===== src/rtl/gray_pointer_sync.sv =====
// Destination-side synchroniser for a Gray-coded FIFO pointer, with binary conversion, move delta and refill flag.
// Latency: gray_pointer_o after SYNC_STAGES edges, binary/delta/changed one edge later; no backpressure (samples every edge).
module gray_pointer_sync #(
    parameter int ADDRESS_SIZE = 3,
    parameter int SYNC_STAGES  = 2
) (
    input  logic                  clk_i,
    input  logic                  reset_i,
    input  logic [ADDRESS_SIZE:0] gray_pointer_i,
    output logic [ADDRESS_SIZE:0] gray_pointer_o,
    output logic [ADDRESS_SIZE:0] binary_pointer_o,
    output logic                  pointer_changed_o,
    output logic [ADDRESS_SIZE:0] delta_o,
    output logic                  sync_valid_o
);

    localparam int W  = ADDRESS_SIZE + 1;
    localparam int CW = $clog2(SYNC_STAGES + 2);
    localparam logic [CW-1:0] FILL_DONE = CW'(SYNC_STAGES + 1);
    localparam logic [CW-1:0] FILL_LAST = CW'(SYNC_STAGES);

    generate
        if (SYNC_STAGES < 2 || SYNC_STAGES > 8) begin : g_bad_stages
            $error("gray_pointer_sync: SYNC_STAGES must be in 2..8");
        end
    endgenerate

    logic [W-1:0]  sync_q [SYNC_STAGES];
    logic [W-1:0]  bin_c;
    logic [CW-1:0] fill_cnt;

    // Plain flop chain: stage 0 is the only flop that sees the foreign-domain bus.
    always_ff @(posedge clk_i or posedge reset_i) begin
        if (reset_i) begin
            for (int k = 0; k < SYNC_STAGES; k++) begin
                sync_q[k] <= '0;
            end
        end else begin
            sync_q[0] <= gray_pointer_i;
            for (int k = 1; k < SYNC_STAGES; k++) begin
                sync_q[k] <= sync_q[k-1];
            end
        end
    end

    assign gray_pointer_o = sync_q[SYNC_STAGES-1];

    always_comb begin
        bin_c        = '0;
        bin_c[W-1]   = gray_pointer_o[W-1];
        for (int i = W - 2; i >= 0; i--) begin
            bin_c[i] = bin_c[i+1] ^ gray_pointer_o[i];
        end
    end

    // Delta wraps modulo 2^W, so a multi-code jump or a wrap through zero reports the true distance.
    always_ff @(posedge clk_i or posedge reset_i) begin
        if (reset_i) begin
            binary_pointer_o  <= '0;
            delta_o           <= '0;
            pointer_changed_o <= 1'b0;
        end else begin
            binary_pointer_o  <= bin_c;
            delta_o           <= bin_c - binary_pointer_o;
            pointer_changed_o <= (bin_c != binary_pointer_o);
        end
    end

    always_ff @(posedge clk_i or posedge reset_i) begin
        if (reset_i) begin
            fill_cnt     <= '0;
            sync_valid_o <= 1'b0;
        end else begin
            if (fill_cnt != FILL_DONE) begin
                fill_cnt <= fill_cnt + CW'(1);
            end
            sync_valid_o <= sync_valid_o | (fill_cnt == FILL_LAST);
        end
    end

endmodule


===== config.mk =====
export PLATFORM = ihp-sg13g2
export DESIGN_NAME = gray_pointer_sync
export DESIGN_NICKNAME = d
export VERILOG_FILES = /design/src/rtl/gray_pointer_sync.sv
export SDC_FILE = /design/constraint.sdc
export NUM_CORES = 1
export LEC_CHECK = 0
export ABC_AREA = 0
export BUFFER_PORTS_ARGS = -buffer_cell sg13g2_buf_2
export CORE_AREA = 25 25 88 91
export CTS_CLUSTER_DIAMETER = 30
export DETAILED_ROUTE_END_ITERATION = 12
export DIE_AREA = 0 0 113 116
export SYNTH_ARGS = -nofsm -noshare
export SYNTH_HDL_FRONTEND = slang
export SYNTH_SLANG_ARGS = --single-unit

===== constraint.sdc =====
create_clock -name clk_i -period 3.11 [get_ports clk_i]
set_clock_uncertainty 0.15 [all_clocks]
set_input_delay 0.4665 -clock clk_i [delete_from_list [all_inputs] [get_ports clk_i]]
set_output_delay 0.4665 -clock clk_i [all_outputs]
set_load 0.05 [all_outputs]

==> results of run 1 <==
metal layers:
| metal | part of all wire, % | track usage, % |
|---|---|---|
| Metal3 | 47 | 4.31 |
| Metal2 | 53 | 6.01 |
| Metal5 | 0 | 0 |
| Metal4 | 0 | 0 |
cell usage after synthesis:
cell type / instances
and4_1: 1
nor3_1: 1
a21oi_1: 3
nand2_1: 3
nor2b_1: 2
inv_1: 6
and2_1: 1
nand2b_1: 2
mux2_1: 2
nand3b_1: 1
nand4_1: 1
a21o_1: 3
nand3_1: 4
dfrbpq_1: 20
or4_1: 1
buf_1: 4
a221oi_1: 1
xnor2_1: 4
or3_1: 1
o21ai_1: 2
xor2_1: 4
nor2_1: 2
or2_1: 2
sequential cells by signal, indices dropped and copies added (netlist names):
name / cells
binary_pointer_o: 4
delta_o: 4
fill_cnt: 2
gray_pointer_o: 4
pointer_changed_o: 1
sync_q: 4
sync_valid_o: 1
layout make-up:
cell class / instances / area (sq um)
clock buffers: 5 / 45.4
fillers: 249 / 2300
repair buffers: 21 / 187
flip-flops and latches: 20 / 980
multi-input cells: 41 / 461
inverters: 6 / 32.7
cell families (layout without fill, tap and decap cells):
logic type,Yosys count,count (layout),synth area share (%)
flops,20,20,65.2
compound gates,9,9,6.52
mux,2,2,2.42
simple gates,22,22,14.0
buf+inv,10,32,4.11
xor+xnor,8,8,7.73
power groups by stage:
stage | Sequential [W] | Combinational (W) | Clock, W
after floorplan | 0.000425 | 0.0000397 | 0
after global placement | 0.000386 | 0.000110 | 0
after detailed placement | 0.000387 | 0.000110 | 0
after CTS | 0.000382 | 0.000110 | 0.0000849
after global routing | 0.000384 | 0.000117 | 0.0000950
final | 0.000382 | 0.000108 | 0.0000823
worst paths after layout:
| kind | from | end | cells past startpoint |
|---|---|---|---|
| worst max register to register | gray_pointer_o[3] | pointer_changed_o | 4 |
| min in group asynchronous | reset_i | sync_q[4] | 2 |
| worst max-delay path | gray_pointer_o[3] | pointer_changed_o | 4 |
| max in group asynchronous | reset_i | delta_o[0] | 3 |
| worst min-delay path | sync_q[7] | gray_pointer_o[3] | 0 |
| worst min register to register | sync_q[7] | gray_pointer_o[3] | 0 |
stage by stage:
| step | setup slack, ns | util [%] | hold slack (ns) | power (W) | area [sq um] |
|---|---|---|---|---|---|
| CTS | 1.80 | 42.5 | 0.0499 | 0.000577 | 1710 |
| floorplan | 1.84 | - | 0.0336 | 0.000465 | 1500 |
| detailed placement | 1.81 | 41.4 | 0.0342 | 0.000497 | 1660 |
| finish | 1.80 | 42.5 | 0.0483 | 0.000572 | 1710 |
| global route | 1.68 | 42.5 | 0.0535 | 0.000596 | 1710 |
| global placement | 1.84 | 41.4 | 0.0345 | 0.000496 | 1660 |
==> results.md, run 1 <==
- Status: complete, no violations
- Share of layout cells above drive strength 1: 25.8%
- Fmax: 766 MHz
- Largest cells by area after synthesis: dfrbpq_1, xnor2_1, xor2_1, a21o_1, mux2_1
- DRT Pass-1 Iters: 4
- WS Path Type: reg -> reg
- Residual DRC: 0
- Routed WL: 2.20 mm
- Endpoint type of the worst setup path: flop
- Hold_buf cts: 0
- RSZ-0062 raised after global routing: no
- Fin nets: 101
- Pin count of the biggest net entering global routing: 9
- Number of global-route vias before repair: 557
- PwrDens: 335 mW/mm^2
- Die width: 113 um
- WL/cell: 23.7 um
- CTS tree: done
- Routed length on Metal2: 1.18 mm
- Part of the Yosys area used for sequential elements: 65.2%
- CP required: 3.04 ns
- Final TNS setup: 0 ns
- Post-CTS setup repair buffer count: 0
- GRT Residual Overflow: 0
- Final hold violations: 0
- Crit-path max FO: 8
- Final cell count without fillers: 93
- # setup viols final: 0
- Die height: 116 um
- Arrival @ worst endpoint: 1.24 ns
- Clk root buf: buf_2
- Hold Path Class: reg -> reg
- Core Region: 0.00401 sq mm
- WL Metal4: 0 um
- Worst slew pin tran: 0.287 ns
- P_leak: 150 nW
- Clock buffer depth: 2
- Slowest CP cell: xor2_1
- All-Layer GR Usage: 2.54%
- Post-route ant nets: 0
- Initial Utilization: 37.5%
- Max cap viols: 0
- Mapped Nets: 77
- Final Wtd Congestion: 0.493
- Buffers & Inverters on Critical Path: 0
- Slowest Stage Delay on Critical Path: 0.30 ns
- Commonest non-fill, non-tap cell in the layout: buf_2
- Max-fanout violation count: 0
- Clock transition at path regs: 0.05 ns
- Inserted Diodes: 0
- Psw: 0.000134 W
- Combinational group share of total power: 18.8%
- Die area: 0.0131 sq mm
- Critical path launch point type: flop
- Cell count after synthesis: 71
- Mapped cell area: 0.00150 sq mm
- Drt via density: 5.51
- Area Growth Syn to Fin: 13.5%
- Crit share post-route: 42.0%
- Clock sinks: 20
- IO buf count: 19
- Slew HR: 88.6%
- Yosys cell types: 23
- Most frequent cells in the layout: buf_2, dfrbpq_1, inv_1
- Ports: 20
- Num CTS Buffers: 5
- Switching portion of total power: 23.5%
- Synth Register Bits: 20
- First-pass GRT wire length: 3.48 mm
- CTS H-tree lvls: 2
- Routed via count: 512
- Worst skew pair latency: 0.19 ns
- CP delay by family, top: XOR/XNOR gates
- Clock power frac: 14.4%
- Placed insts: 88
- Cell mode on critical path: xnor2_1
- Largest area contributor in the netlist: dfrbpq_1
- Routed wl Metal3: 1.03 mm
- Yosys warning total: 1
- PostCTS Resize Cnt: 0
- Tap cells: 0
- Yosys top cell area share: 65.2%
- 1st-iter DRT viols: 26
- Min cycle time layout: 1.31 ns
- Avg Inst Size Synth: 21.2 sq um
- HPWL reported at the end of detailed placement: 1.75 mm
- Worst path cell trace: xor2_1 -> xnor2_1 -> xnor2_1 -> a21o_1
- Setup slack, reg-to-reg: 1.80 ns
- Max Slew Vio Count: 0
- Sequential share of power: 66.8%
- Cell Int Power: 0.000437 W
- Peak supply drop: 0.00116 V
- Initial antenna violation count: 0
- Row Count: 17
Note: power is estimated with default switching activity, not from simulation.
==> run 2, diff against run 1 <==
- clock period: 3.11 -> 1.1 ns (I/O delays scaled with it)
==> results.md, run 2 (same netlist as run 1, synthesis figures left out) <==
- Worst slew pin tran: 0.193 ns (was 0.287 ns)
- PwrDens: 882 mW/mm^2 (was 335 mW/mm^2)
- Clk root buf: buf_2 (unchanged)
- Fmax: 879 MHz (was 766 MHz)
- CTS H-tree lvls: 2 (unchanged)
- # setup viols final: 1 (was 0)
- Post-Route Utilization: 47.9% (was 42.5%)
- Total power: 0.00169 W (was 0.000572 W)
- GRT Residual Overflow: 0 (unchanged)
- WL/cell: 22.1 um (was 23.7 um)
- Max cap viols: 0 (unchanged)
- CP required: 1.03 ns (was 3.04 ns)
- RSZ-0062 raised after global routing: yes (was no)
- Die height: 116 um (unchanged)
- Crit-path max FO: 4 (was 8)
- Share of layout cells above drive strength 1: 33.0% (was 25.8%)
- Status: finished, violations left (was complete, no violations)
- WS Path Type: reg -> reg (unchanged)
- Post-route ant nets: 0 (unchanged)
- Peak supply drop: 0.00605 V (was 0.00116 V)
- All-Layer GR Usage: 2.78% (was 2.54%)
- Final hold violations: 0 (unchanged)
- Area Growth Syn to Fin: 27.8% (was 13.5%)
- DRT Pass-1 Iters: 4 (unchanged)
- HPWL reported at the end of detailed placement: 1.80 mm (was 1.75 mm)
- Arrival @ worst endpoint: 1.07 ns (was 1.24 ns)
- CTS tree: done (unchanged)
- Max-fanout violation count: 0 (unchanged)
- Min cycle time layout: 1.14 ns (was 1.31 ns)
- Fin nets: 118 (was 101)
- Failing checks: setup timing
- Fill count: 240 (was 249)
- Setup WS post-layout: -0.0377 ns (was 1.80 ns)
- Ports: 20 (unchanged)
- Residual DRC: 0 (unchanged)
- Clock sinks: 20 (unchanged)
- P_leak: 141 nW (was 150 nW)
- Endpoint type of the worst setup path: flop (unchanged)
- Max Slew Vio Count: 0 (unchanged)
- Commonest non-fill, non-tap cell in the layout: buf_2 (unchanged)
- Most frequent cells in the layout: buf_2, dfrbpq_1, buf_1 (was buf_2, dfrbpq_1, inv_1)
- Pin count of the biggest net entering global routing: 9 (unchanged)
- Inserted Diodes: 0 (unchanged)
- Clock transition at path regs: 0.07 ns (was 0.05 ns)
- Die width: 113 um (unchanged)
- Routed WL: 2.48 mm (was 2.20 mm)
- Num CTS Buffers: 5 (unchanged)
- Initial Utilization: 37.5% (unchanged)
- Row Count: 17 (unchanged)
- Critical path launch point type: flop (unchanged)
- Initial antenna violation count: 0 (unchanged)
- Hold Path Class: reg -> reg (unchanged)
- Tap cells: 0 (unchanged)
- First-pass GRT wire length: 3.90 mm (was 3.48 mm)
- Drt via density: 5.16 (was 5.51)
- IO buf count: 19 (unchanged)
- Crit share post-route: 103% (was 42.0%)
- 1st-iter DRT viols: 29 (was 26)
- Number of global-route vias before repair: 637 (was 557)
- Die area: 0.0131 sq mm (unchanged)
- Core Region: 0.00401 sq mm (unchanged)
- Slew HR: 92.3% (was 88.6%)
- Clock buffer depth: 2 (unchanged)
- Final Wtd Congestion: 0.489 (was 0.493)
- Routed via count: 578 (was 512)
- Worst skew pair latency: 0.19 ns (about the same)
[run 2: cell count changes in the layout (fill, tap and decap cells not counted), sizes merged]
cell and delta:
buf +15, dlygate4sd3 +4
[run 2: path summary, 6_finish.rpt]
kind,slack (ns),start,cells past startpoint,endpoint
max in group asynchronous,0.46,reset_i,3,binary_pointer_o[1]
min in group asynchronous,0.14,reset_i,2,gray_pointer_o[1]
min,0.04,sync_q[4],0,gray_pointer_o[0]
max reg2reg,-0.04,gray_pointer_o[2],5,delta_o[3]
min reg2reg,0.04,sync_q[4],0,gray_pointer_o[0]
max,-0.04,gray_pointer_o[2],5,delta_o[3]
[run 2: area by class of cell]
class	count	area, sq um	share of cell area, %
flip-flops and latches	20	987	51.4
inverters	6	32.7	1.70
multi-input cells	41	470	24.5
repair buffers	38	370	19.3
clock buffers	7	59.9	3.12
[run 2: routing by layer]
metal	GRT usage [%]	routed length (um)
Metal4	0	39
Metal5	0	0
Metal2	6.93	1380
Metal3	4.42	1050
[run 2: power by group]
| part | total, W | internal, W | switching [W] |
|---|---|---|---|
| clock network | 0.000257 | 0.000111 | 0.000147 |
| registers | 0.00108 | 0.00105 | 0.0000291 |
| logic | 0.000357 | 0.000132 | 0.000224 |
[run 2: worst max-delay path, cell delays in order (launching register included)]
cell and delay, ns:
dfrbpq_2 0.20, xor2_1 0.20, buf_2 0.15, nor2_2 0.06
or4_1 0.20, and4_1 0.08
[run 2: timing repair]
| item | in CTS | in global routing |
|---|---|---|
| endpoints found under the setup margin | 1 | 5 |
| resized for setup | 1 | 2 |
| hold endpoints to repair | 4 | 0 |
| hold buffers | 4 | 0 |
| setup buffers | 1 | 4 |
| pin swaps | 4 | 7 |
[run 2: per-stage QoR]
stage | hold WS (ns) | cell area (sq um) | setup slack [ns] | instances | setup TNS (ns)
after global routing | 0.0443 | 1920 | -0.108 | 112 | -0.352
after floorplan | 0.0336 | 1510 | -0.0281 | 71 | -0.0829
after CTS | 0.0491 | 1880 | -0.00264 | 108 | -0.00264
after global placement | 0.0337 | 1740 | 0.0167 | 96 | 0
after detailed placement | 0.0360 | 1740 | -0.0105 | 96 | -0.0105
final | 0.0420 | 1920 | -0.0377 | 112 | -0.0377
==> run 3, diff against run 2 <==
- HOLD_SLACK_MARGIN: not set -> 0.05
- PLACE_DENSITY: not set -> 0.67
==> results.md, run 3 (same netlist as run 1, synthesis figures left out) <==
- Status: finished, violations left (unchanged)
- Failing checks: setup timing (unchanged)
- Total power: 0.00169 W (about the same)
- PwrDens: 874 mW/mm^2 (was 882 mW/mm^2)
- Final cell count without fillers: 113 (was 112)
- 1st-iter DRT viols: 57 (was 29)
- Critical path launch point type: flop (unchanged)
- Initial Utilization: 37.5% (unchanged)
- Tap cells: 0 (unchanged)
- GRT Residual Overflow: 0 (unchanged)
- Most frequent cells in the layout: buf_2, dfrbpq_1, buf_1 (unchanged)
- RR Endpoint: delta_o[3] (unchanged)
- Crit-path max FO: 5 (was 4)
- Peak supply drop: 0.00781 V (was 0.00605 V)
- Min cycle time layout: 1.15 ns (was 1.14 ns)
- Area Growth Syn to Fin: 29.0% (was 27.8%)
- Die height: 116 um (unchanged)
- CP Depth: 5 (unchanged)
- Clock transition at path regs: 0.06 ns (was 0.07 ns)
- Fmax: 873 MHz (was 879 MHz)
- Setup WS post-layout: -0.0451 ns (was -0.0377 ns)
- CP delay by family, top: simple AND/OR/NAND/NOR gates (unchanged)
- Setup slack, reg-to-reg: -0.05 ns (was -0.04 ns)
- Reg2Reg Depth: 5 (unchanged)
- Max cap viols: 0 (unchanged)
- Placed insts: 97 (was 96)
- Fin nets: 119 (was 118)
- Buffers & Inverters on Critical Path: 1 (unchanged)
- Pin count of the biggest net entering global routing: 9 (unchanged)
- All-Layer GR Usage: 2.90% (was 2.78%)
- Number of global-route vias before repair: 610 (was 637)
- Clock buffer depth: 2 (unchanged)
- Commonest non-fill, non-tap cell in the layout: buf_2 (unchanged)
- Fill count: 241 (was 240)
- P_leak: 140 nW (was 141 nW)
- Slew HR: 92.0% (was 92.3%)
- Crit share post-route: 104% (was 103%)
- RSZ-0062 raised after global routing: yes (unchanged)
- First-pass GRT wire length: 3.96 mm (was 3.90 mm)
- Drt via density: 5.26 (was 5.16)
- Post-Route Utilization: 48.3% (was 47.9%)
- Row Count: 17 (unchanged)
- Clk root buf: buf_2 (unchanged)
- Max Slew Vio Count: 0 (unchanged)
- Slowest Stage Delay on Critical Path: 0.20 ns (about the same)
- Post-route ant nets: 0 (unchanged)
- Worst path cell trace: xor2_1 -> buf_2 -> a21oi_2 -> or4_1 -> and4_1 (was xor2_1 -> buf_2 -> nor2_2 -> or4_1 -> and4_1)
- CTS H-tree lvls: 2 (unchanged)
- Share of layout cells above drive strength 1: 30.1% (was 33.0%)
- Crit. Startpoint: gray_pointer_o[2] (unchanged)
- WL/cell: 22.0 um (was 22.1 um)
- CP required: 1.04 ns (was 1.03 ns)
- Arrival @ worst endpoint: 1.08 ns (was 1.07 ns)
- Die width: 113 um (unchanged)
- CP endpoint: delta_o[3] (unchanged)
- Worst skew pair latency: 0.20 ns (was 0.19 ns)
- Residual DRC: 0 (unchanged)
- Ports: 20 (unchanged)
- Slowest CP cell: dfrbpq_2 (unchanged)
- Clock sinks: 20 (unchanged)
- Endpoint type of the worst setup path: flop (unchanged)
- DRT Pass-1 Iters: 4 (unchanged)
- Final hold violations: 0 (unchanged)
- Final Wtd Congestion: 0.497 (was 0.489)
- Num CTS Buffers: 5 (unchanged)
- Inserted Diodes: 0 (unchanged)
- Reg2reg start: gray_pointer_o[2] (unchanged)
- CTS tree: done (unchanged)
- Initial antenna violation count: 0 (unchanged)
- WS Path Type: reg -> reg (unchanged)
- Routed via count: 594 (was 578)
- Die area: 0.0131 sq mm (unchanged)
- Hold Path Class: reg -> reg (unchanged)
- # setup viols final: 4 (was 1)
- Routed WL: 2.48 mm (about the same)
- HPWL reported at the end of detailed placement: 1.85 mm (was 1.80 mm)
- IO buf count: 19 (unchanged)
- Max-fanout violation count: 0 (unchanged)
- Worst slew pin tran: 0.202 ns (was 0.193 ns)
- Core Region: 0.00401 sq mm (unchanged)
run 3: how the worst min path moves through the flow:
stage | from | end | slack, ns | cells after the start
floorplan | sync_q[6] | gray_pointer_o[2] | 0.03 | 0
global placement | sync_q[6] | gray_pointer_o[2] | 0.03 | 0
detailed placement | sync_q[5] | gray_pointer_o[1] | 0.03 | 0
CTS | sync_q[7] | gray_pointer_o[3] | 0.05 | 0
global route | sync_q[5] | gray_pointer_o[1] | 0.06 | 0
finish | sync_q[7] | gray_pointer_o[3] | 0.05 | 0
run 3: where the power goes:
group	internal [W]	switching [W]	total [W]
clock network	0.000110	0.000148	0.000259
registers	0.00105	0.0000271	0.00108
logic	0.000132	0.000226	0.000358
run 3: metal layers:
layer / routed length, um / part of all wire, % / vias to the layer above / track usage [%]
Metal1: - / - / 336 / -
Metal2: 1430 / 58 / 248 / 7.74
Metal3: 1020 / 41 / 10 / 4.23
Metal4: 38 / 1.5 / 0 / 0
Metal5: 0 / 0 / - / 0
run 3: per-stage QoR:
step | setup WS, ns | TNS [ns] | hold WS, ns | cell area [sq um]
after detailed placement | -0.0338 | -0.0417 | 0.0342 | 1760
after global placement | 0.00258 | 0 | 0.0342 | 1760
after global routing | -0.0873 | -0.365 | 0.0632 | 1940
final | -0.0451 | -0.0989 | 0.0518 | 1940
after CTS | -0.0261 | -0.0497 | 0.0512 | 1930
after floorplan | -0.0281 | -0.0829 | 0.0336 | 1510
run 3: final cells by class:
type | count | area, sq um | share of cell area (%)
inverters | 6 | 32.7 | 1.69
repair buffers | 39 | 383 | 19.8
multi-input cells | 41 | 475 | 24.5
flip-flops and latches | 20 | 987 | 50.9
clock buffers | 7 | 59.9 | 3.09
run 3: what timing repair did:
action	in CTS	in global routing
hold buffers	5	0
resized for setup	1	1
hold endpoints to repair	5	0
setup buffers	3	1
endpoints found under the setup margin	2	6
pin swaps	6	5
